<file path="src/rtl/key_event.sv">
// key_event: turns a debounced, clock-synchronous key level into single-cycle
// event strobes (press, release, short-press, long-press, auto-repeat) plus a
// registered "held" level. One instance per key.
module key_event #(
   parameter logic        PRESSED_LVL = 1'b0,
   parameter int unsigned LONG_CYC    = 25_000_000,
   parameter int unsigned REPEAT_CYC  = 5_000_000,
   parameter int unsigned CNT_W       = 26
) (
   input  logic clk,
   input  logic rst,
   input  logic key,
   output logic held,
   output logic press_p,
   output logic release_p,
   output logic short_p,
   output logic long_p,
   output logic repeat_p
);

   typedef enum logic [1:0] {
      ST_IDLE    = 2'd0,
      ST_PRESSED = 2'd1,
      ST_LONG    = 2'd2
   } state_t;

   localparam logic [CNT_W-1:0] CNT_ZERO    = {CNT_W{1'b0}};
   localparam logic [CNT_W-1:0] CNT_ONE     = CNT_W'(32'd1);
   localparam logic [CNT_W-1:0] LONG_LAST   = CNT_W'(LONG_CYC - 32'd1);
   // With repeat disabled the compare value is never used; keep it at zero
   // so the subtraction cannot underflow.
   localparam logic [CNT_W-1:0] REPEAT_LAST = (REPEAT_CYC == 32'd0) ? CNT_ZERO
                                              : CNT_W'(REPEAT_CYC - 32'd1);
   localparam logic             REPEAT_EN   = (REPEAT_CYC != 32'd0);

   state_t           state_r;
   state_t           state_nxt_s;
   logic [CNT_W-1:0] cnt_r;
   logic [CNT_W-1:0] cnt_nxt_s;
   logic             pressed_s;

   logic             held_r;
   logic             press_r;
   logic             release_r;
   logic             short_r;
   logic             long_r;
   logic             repeat_r;

   logic             held_nxt_s;
   logic             press_nxt_s;
   logic             release_nxt_s;
   logic             short_nxt_s;
   logic             long_nxt_s;
   logic             repeat_nxt_s;

   assign pressed_s = (key == PRESSED_LVL);

   // State and hold-counter register; reset drops any hold in progress.
   always_ff @(posedge clk) begin
      if (!rst) begin
         state_r <= ST_IDLE;
         cnt_r   <= CNT_ZERO;
      end else begin
         state_r <= state_nxt_s;
         cnt_r   <= cnt_nxt_s;
      end
   end

   // Next-state and counter logic; the counter restarts at every threshold so it never wraps.
   always_comb begin
      state_nxt_s = state_r;
      cnt_nxt_s   = cnt_r;
      case (state_r)
         ST_IDLE: begin
            if (pressed_s) begin
               state_nxt_s = ST_PRESSED;
               cnt_nxt_s   = CNT_ONE;
            end else begin
               state_nxt_s = ST_IDLE;
               cnt_nxt_s   = CNT_ZERO;
            end
         end
         ST_PRESSED: begin
            if (!pressed_s) begin
               // A release on the threshold sample wins: it is a short press.
               state_nxt_s = ST_IDLE;
               cnt_nxt_s   = CNT_ZERO;
            end else if (cnt_r == LONG_LAST) begin
               state_nxt_s = ST_LONG;
               cnt_nxt_s   = CNT_ZERO;
            end else begin
               state_nxt_s = ST_PRESSED;
               cnt_nxt_s   = cnt_r + CNT_ONE;
            end
         end
         ST_LONG: begin
            if (!pressed_s) begin
               state_nxt_s = ST_IDLE;
               cnt_nxt_s   = CNT_ZERO;
            end else if (!REPEAT_EN) begin
               state_nxt_s = ST_LONG;
               cnt_nxt_s   = CNT_ZERO;
            end else if (cnt_r == REPEAT_LAST) begin
               state_nxt_s = ST_LONG;
               cnt_nxt_s   = CNT_ZERO;
            end else begin
               state_nxt_s = ST_LONG;
               cnt_nxt_s   = cnt_r + CNT_ONE;
            end
         end
         default: begin
            state_nxt_s = ST_IDLE;
            cnt_nxt_s   = CNT_ZERO;
         end
      endcase
   end

   // Next values of the registered outputs; strobes default low every cycle.
   always_comb begin
      held_nxt_s    = 1'b0;
      press_nxt_s   = 1'b0;
      release_nxt_s = 1'b0;
      short_nxt_s   = 1'b0;
      long_nxt_s    = 1'b0;
      repeat_nxt_s  = 1'b0;
      case (state_r)
         ST_IDLE: begin
            if (pressed_s) begin
               held_nxt_s  = 1'b1;
               press_nxt_s = 1'b1;
            end else begin
               held_nxt_s  = 1'b0;
            end
         end
         ST_PRESSED: begin
            if (!pressed_s) begin
               release_nxt_s = 1'b1;
               short_nxt_s   = 1'b1;
            end else if (cnt_r == LONG_LAST) begin
               held_nxt_s    = 1'b1;
               long_nxt_s    = 1'b1;
            end else begin
               held_nxt_s    = 1'b1;
            end
         end
         ST_LONG: begin
            if (!pressed_s) begin
               release_nxt_s = 1'b1;
            end else if (REPEAT_EN && (cnt_r == REPEAT_LAST)) begin
               held_nxt_s    = 1'b1;
               repeat_nxt_s  = 1'b1;
            end else begin
               held_nxt_s    = 1'b1;
            end
         end
         default: begin
            held_nxt_s = 1'b0;
         end
      endcase
   end

   // Output registers; reset clears the level and drops any strobe in flight.
   always_ff @(posedge clk) begin
      if (!rst) begin
         held_r    <= 1'b0;
         press_r   <= 1'b0;
         release_r <= 1'b0;
         short_r   <= 1'b0;
         long_r    <= 1'b0;
         repeat_r  <= 1'b0;
      end else begin
         held_r    <= held_nxt_s;
         press_r   <= press_nxt_s;
         release_r <= release_nxt_s;
         short_r   <= short_nxt_s;
         long_r    <= long_nxt_s;
         repeat_r  <= repeat_nxt_s;
      end
   end

   assign held      = held_r;
   assign press_p   = press_r;
   assign release_p = release_r;
   assign short_p   = short_r;
   assign long_p    = long_r;
   assign repeat_p  = repeat_r;

endmodule

</file>
<file path="config.mk">
export PLATFORM = ihp-sg13g2
export DESIGN_NAME = key_event
export DESIGN_NICKNAME = d
export VERILOG_FILES = /design/src/rtl/key_event.sv
export SDC_FILE = /design/constraint.sdc
export NUM_CORES = 1
export LEC_CHECK = 0
export ABC_AREA = 0
export BUFFER_PORTS_ARGS = -buffer_cell sg13g2_buf_2
export CORE_MARGIN = 25
export CORE_UTILIZATION = 45
export CTS_CLUSTER_SIZE = 5
export DETAILED_ROUTE_END_ITERATION = 10
export HOLD_SLACK_MARGIN = 0.05
export PLACE_DENSITY_LB_ADDON = 0.1
export SKIP_LAST_GASP = 1
export SLEW_MARGIN = 10
export SYNTH_ARGS = -nofsm -noshare
export SYNTH_HDL_FRONTEND = slang
export SYNTH_SLANG_ARGS = --single-unit
</file>
<file path="constraint.sdc">
create_clock -name clk -period 1.3 [get_ports clk]
set_input_delay 0.26 -clock clk [delete_from_list [all_inputs] [get_ports clk]]
set_output_delay 0.26 -clock clk [all_outputs]
set_load 0.02 [all_outputs]
</file>
==> results of run 1 <==
-- through the flow --
step                hold WS (ns)  cell area (sq um)  power (uW)
floorplan                  0.289               3310        1470
global placement           0.313               3540        1480
detailed placement         0.319               3540        1480
CTS                        0.201               3730        2000
global route               0.207               3800        2060
finish                     0.213               3800        1980
-- critical path, delay by kind of cell (launching register included) --
family	cells	cell delay, ns
xor gates and xnor gates	1	0.14
buffers and inverters	1	0.17
DFF	1	0.20
and+or+nand+nor	4	0.58
-- area by class of cell --
cell class              instances  share of cell area
flip-flops and latches         34               0.440
multi-input cells             134               0.364
repair buffers                 38              0.0821
tie cells                      34              0.0649
clock buffers                   9              0.0344
clock inverters                 6             0.00860
inverters                       4             0.00573
-- timing repair --
item | CTS | global route
pin swaps | 1 | 6
gates resized for setup | 0 | 9
setup buffers | 1 | 4
hold buffers | 0 | 0
setup endpoints to repair | 6 | 18
-- how the worst min path moves through the flow --
stage	endpoint
6_report	release_p
5_1_grt	release_p
4_1_cts	release_p
3_5_place_dp	held
3_3_place_gp	held
2_1_floorplan	press_p
-- state kept, by name, indices dropped and copies added (netlist names) --
register	cells
held	1
repeat_p	1
release_p	1
long_p	1
press_p	1
cnt_r	26
state_r	2
short_p	1
-- cells in the mapped netlist (all sizes together) --
library cell,count,area (sq um)
o21ai,1,9.07
nor3,13,125
and2,4,36.3
nand2b,3,27.2
nand4,13,142
or3,1,12.7
nor2b,5,45.4
xnor2,7,102
buf,3,29.0
nand2,15,109
nor4,6,87.1
or2,5,45.4
nand3,9,81.6
or4,1,14.5
nor2,26,189
a21o,1,12.7
tiehi,1,7.26
a22oi,1,10.8
a21oi,6,54.4
inv,4,21.8
dfrbpq,34,1670
xor2,17,247
-- where the power goes --
| part | switching (uW) | internal, uW |
|---|---|---|
| Combinational | 32.0 | 12.8 |
| Clock | 245 | 267 |
| Sequential | 2.42 | 1420 |
-- cell families (layout without fill, tap and decap cells) --
group | after synthesis | in the layout | share of synthesized area
and+or+nand+nor | 101 | 101 | 0.298
other | 1 | 34 | 0.00236
DFF | 34 | 34 | 0.542
AOI/OAI and AO/OA | 9 | 9 | 0.0283
buffers and inverters | 7 | 57 | 0.0165
xor gates and xnor gates | 24 | 24 | 0.113
-- layer usage --
metal | vias to the layer above | share of wire
Metal1 | 758 | -
Metal2 | 588 | 0.53
Metal3 | 23 | 0.45
Metal4 | 0 | 0.022
Metal5 | - | 0
==> flow_summary_export.csv, run 1 <==
group,metric,value,unit
run_status,status,"completed",
clock_tree,clk_latency,0.22,ns
global_routing,grt_first_pass_wirelength,8.28,mm
worst_hold_path,min_path_cells,3,
floorplan,dieHeight,133,microns
sta,setup_tns,0,ns
routing,wl_metal2,2.60,mm
floorplan,die-area,17600,sq um
critical_path,slowest_stage,"dfrbpq_1",
yosys,synth_cells,176,
clock_tree,clock-root-buffer,"buf_4",
routing,wire_per_inst,18.9,microns
flow_run,maxCapViolations,0,
clock_tree,cts-buffers-inserted,9,
routing,drt-initial-drc-count,80,
yosys,syn_area,3070,sq um
critical_path,worstRegToRegCells,6,
critical_path,rr_endpoint,"cnt_r[16]",
finish,final_common_cell,"tiehi",
placed_design,hpwl,3.83,mm
pwr,p_leak,0.180,uW
critical_path,slowest_delay,0.20,ns
worst_hold_path,hold_class,"in2reg",
critical_path,cp_cell_sequence,"nand3_1 -> nor4_2 -> buf_2 -> nand4_1 -> xor2_1 -> nor3_1",
finish,syn_to_final_growth,23.6,%
sta,slew_headroom,0.900,
floorplan,die_width,133,microns
critical_path,criticalPathCategory,"reg2reg",
global_routing,antenna_found_initial,0,
sta,finalMaxSlewViolations,0,
global_routing,grt_pass1_vias,1472,
floorplan,pin_count,9,
critical_path,worstPathRequired,1.39,ns
critical_path,r2r-start,"cnt_r[6]",
yosys,synth.avg_cell_area,17.5,sq um
pwr,peakVddDrop,5.05,mV
finish,final_cell_mix,"tiehi, dfrbpq_1, nor2_1, buf_1, xor2_1",
sta,setup_viol,0,
finish,antenna-diode-count,0,
sta,drv_fanout,0,
finish,seq_area,1670,sq um
clock_tree,h-tree-depth,3,
critical_path,end_kind,"flip-flop",
critical_path,crit_arrival,1.30,ns
clock_tree,cts_tree,"built",
routing,num_vias,1369,
critical_path,worstPathMaxFanout,8,
clock_tree,path_clk_slew,0.04,ns
clock_tree,cts.path.max_buffers,2,
routing,dr_wl_metal3,2.18,mm
routing,dr.pass1.iters,4,
yosys,synth_cell_type_count,25,
critical_path,crit_start,"cnt_r[6]",
floorplan,tap_cells,0,
sta,skew,0.00434,ns
placed_design,dpl.cell_count,239,
routing,postRouteAntennaNets,0,
floorplan,start_util,0.472,
sta,fin_crit,1.21,ns
global_routing,grt.metal4_usage,0,
sta,finalCritPeriodShare,0.931,
placed_design,gp_congestion,0.496,
global_routing,top_usage_layer,"Metal2",
global_routing,gr-usage-metal2,0.101,
pwr,power_density,522,nW/um^2
routing,remaining_drc_errors,0,
finish,multiInputGateArea,1380,sq um
routing,wirelength,4.89,mm
floorplan,core_area,6520,sq um
finish,nNetsFinal,258,
finish,final_cells,259,
critical_path,crit_end,"cnt_r[16]",
global_routing,grtUsagemetal3,0.0675,
finish,finalCoreUtilization,0.583,
yosys,yosys_warnings,1,
worst_hold_path,min_from,"rst",
sta,hold_violations,0,
finish,drive_gt1_frac,0.124,
placed_design,dp_slack,-0.0148,ns
sta,rsz0062_at_grt,"true",
global_routing,grt_max_degree,9,
yosys,ys_seq_elements,34,
sta,worst_pin_slew,0.252,ns
critical_path,critPathLaunchType,"flip-flop",
placed_design,portBuffers,8,
critical_path,r2r_setup_slack,0.09,ns
global_routing,grt_usage,0.0411,
sta,fin_ws,0.0896,ns
finish,fillerInstances,372,
routing,avgViaCountPerCell,5.29,
floorplan,rows,21,
routing,wl_metal4,108,microns
yosys,yosysSeqAreaShare,0.542,
sta,max_freq,0.826,GHz
clock_tree,cts_sinks,34,
global_routing,grt_overflow_total,0,
Note: power is estimated with default switching activity, not from simulation.
==> run 2, diff against run 1 <==
PLACE_DENSITY = 0.66   (was default)
PLACE_DENSITY_LB_ADDON = default   (was 0.1)
==> run 2 against run 1 <==
Against the previous run: non-clock buffer count is 1 higher; critical path depth is 1 higher; sequential share of layout area hardly changed; critical path type unchanged; critical endpoint is now cnt_r[23].
==> flow_summary_export.csv, run 2 (synthesis gave the netlist of run 1 again) <==
group,metric,value,unit
sta,timing.hold.ws,0.205,ns
pwr,peakVddDrop,4.77,mV
critical_path,end_kind,"flip-flop",
floorplan,die_width,133,microns
pwr,p_leak,0.182,uW
routing,avgViaCountPerCell,5.35,
routing,wl_metal4,154,microns
floorplan,pin_count,9,
pwr,p_clk_frac,0.262,
finish,reg_top3,"cnt_r (26), state_r (2)",
routing,wirelength,4.89,mm
floorplan,core_area,6520,sq um
flow_run,maxCapViolations,0,
floorplan,rows,21,
placed_design,dpl.cell_count,240,
sta,slew_headroom,0.897,
placed_design,portBuffers,8,
sta,skew,0.00894,ns
floorplan,dieHeight,133,microns
routing,dr.pass1.iters,4,
pwr,seq_power_share,0.716,
routing,remaining_drc_errors,0,
pwr,swShare,0.145,
critical_path,critPathLaunchType,"flip-flop",
clock_tree,cts_tree,"built",
critical_path,criticalPathCategory,"reg2reg",
sta,worst_pin_slew,0.257,ns
global_routing,grt_max_degree,9,
clock_tree,path_clk_slew,0.05,ns
routing,dr_wl_metal3,2.12,mm
critical_path,worstPathRequired,1.41,ns
clock_tree,cts.path.max_buffers,2,
clock_tree,clock-root-buffer,"buf_4",
finish,largest-register,"cnt_r",
clock_tree,cts-buffers-inserted,9,
finish,final_cells,260,
placed_design,hpwl,3.71,mm
floorplan,die-area,17600,sq um
global_routing,grt_overflow_total,0,
sta,finalCritPeriodShare,0.964,
sta,setup_viol,0,
worst_hold_path,hold_class,"in2reg",
clock_tree,h-tree-depth,3,
clock_tree,clk_latency,0.23,ns
critical_path,worstPathMaxFanout,3,
clock_tree,cts_sinks,34,
routing,drt-initial-drc-count,81,
sta,max_freq,0.798,GHz
finish,final_common_cell,"tiehi",
finish,final_cell_mix,"tiehi, dfrbpq_1, buf_1",
finish,drive_gt1_frac,0.123,
sta,finalMaxSlewViolations,0,
placed_design,placed_cell_area,3550,sq um
pwr,p_comb_frac,0.022,
routing,wl_metal2,2.60,mm
finish,nNetsFinal,259,
finish,syn_to_final_growth,23.3,%
routing,wire_per_inst,18.8,microns
sta,fin_crit,1.25,ns
global_routing,grt_first_pass_wirelength,8.41,mm
global_routing,antenna_found_initial,0,
floorplan,tap_cells,0,
floorplan,start_util,0.472,
pwr,power_density,525,nW/um^2
global_routing,grt_pass1_vias,1442,
sta,hold_violations,0,
finish,final_cell_area,3790,sq um
finish,fillerInstances,367,
routing,postRouteAntennaNets,0,
pwr,switchingPower,288,uW
global_routing,grt_usage,0.0428,
routing,num_vias,1390,
run_status,status,"completed",
sta,drv_fanout,0,
critical_path,crit_arrival,1.36,ns
finish,antenna-diode-count,0,
sta,rsz0062_at_grt,"true",
pwr,intPower,1700,uW
placed_design,gp_congestion,0.505,
finish,largest_reg_flops,26,
-- run 2: cell count changes in the layout (fill, tap and decap cells not counted), sizes merged --
cell / before / now
buf: 47 / 48
-- run 2: timing repair --
item | 4_1_cts | 5_1_grt
setup buffers | 0 | 5
pin swaps | 0 | 8
cloned | 0 | 0
hold buffers | 0 | 0
resized for setup | 1 | 9
endpoints found under the setup margin | 6 | 17
hold endpoints to repair | 0 | 0
-- run 2: area by class of cell --
type / count / area [sq um] / share of cell area
Clock buffer: 9 / 131 / 0.0345
Clock inverter: 6 / 32.7 / 0.00862
Inverter: 4 / 21.8 / 0.00574
Multi-Input combinational cell: 134 / 1380 / 0.363
Sequential cell: 34 / 1670 / 0.440
Tie cell: 34 / 247 / 0.0651
Timing Repair Buffer: 39 / 312 / 0.0823
-- run 2: final timing paths --
| check | from | to | slack [ns] | cells past startpoint |
|---|---|---|---|---|
| max | cnt_r[10] | cnt_r[23] | 0.05 | 7 |
| min | rst | short_p | 0.20 | 3 |
| max reg2reg | cnt_r[10] | cnt_r[23] | 0.05 | 7 |
| min reg2reg | state_r[0] | held | 0.33 | 1 |
-- run 2: routing by layer --
| layer | vias to the layer above | part of all wire | global-route usage |
|---|---|---|---|
| Metal2 | 592 | 0.53 | 0.110 |
| Metal1 | 762 | - | - |
| Metal4 | 2 | 0.031 | 0.00157 |
| Metal5 | - | 0.0049 | 0 |
| Metal3 | 34 | 0.43 | 0.0650 |
-- run 2: through the flow --
stage / total power (uW) / setup TNS [ns] / util / worst slack, ns
finish: 1990 / 0 / 0.582 / 0.0470
global route: 2070 / -0.0899 / 0.582 / -0.0208
CTS: 2000 / 0 / 0.570 / 0.0294
detailed placement: 1480 / -0.188 / 0.544 / -0.0352
global placement: 1480 / -0.0937 / 0.544 / -0.0194
floorplan: 1470 / 0 / - / 0.0504
-- run 2: critical path, stage by stage (launching register included) --
cell and delay [ns]:
dfrbpq_1 0.22, nand3_1 0.14, nor4_2 0.21, buf_1 0.12, nand4_1 0.13, buf_4 0.12, or3_1 0.13, a21oi_1 0.07
-- run 2: power by group through the flow --
| stage | clock network [uW] | registers, uW | logic, uW |
|---|---|---|---|
| 2_1_floorplan | 0 | 1440 | 24.3 |
| 3_3_place_gp | 0 | 1440 | 41.1 |
| 3_5_place_dp | 0 | 1440 | 41.4 |
| 4_1_cts | 538 | 1420 | 42.0 |
| 5_1_grt | 594 | 1420 | 51.1 |
| 6_report | 520 | 1420 | 43.8 |
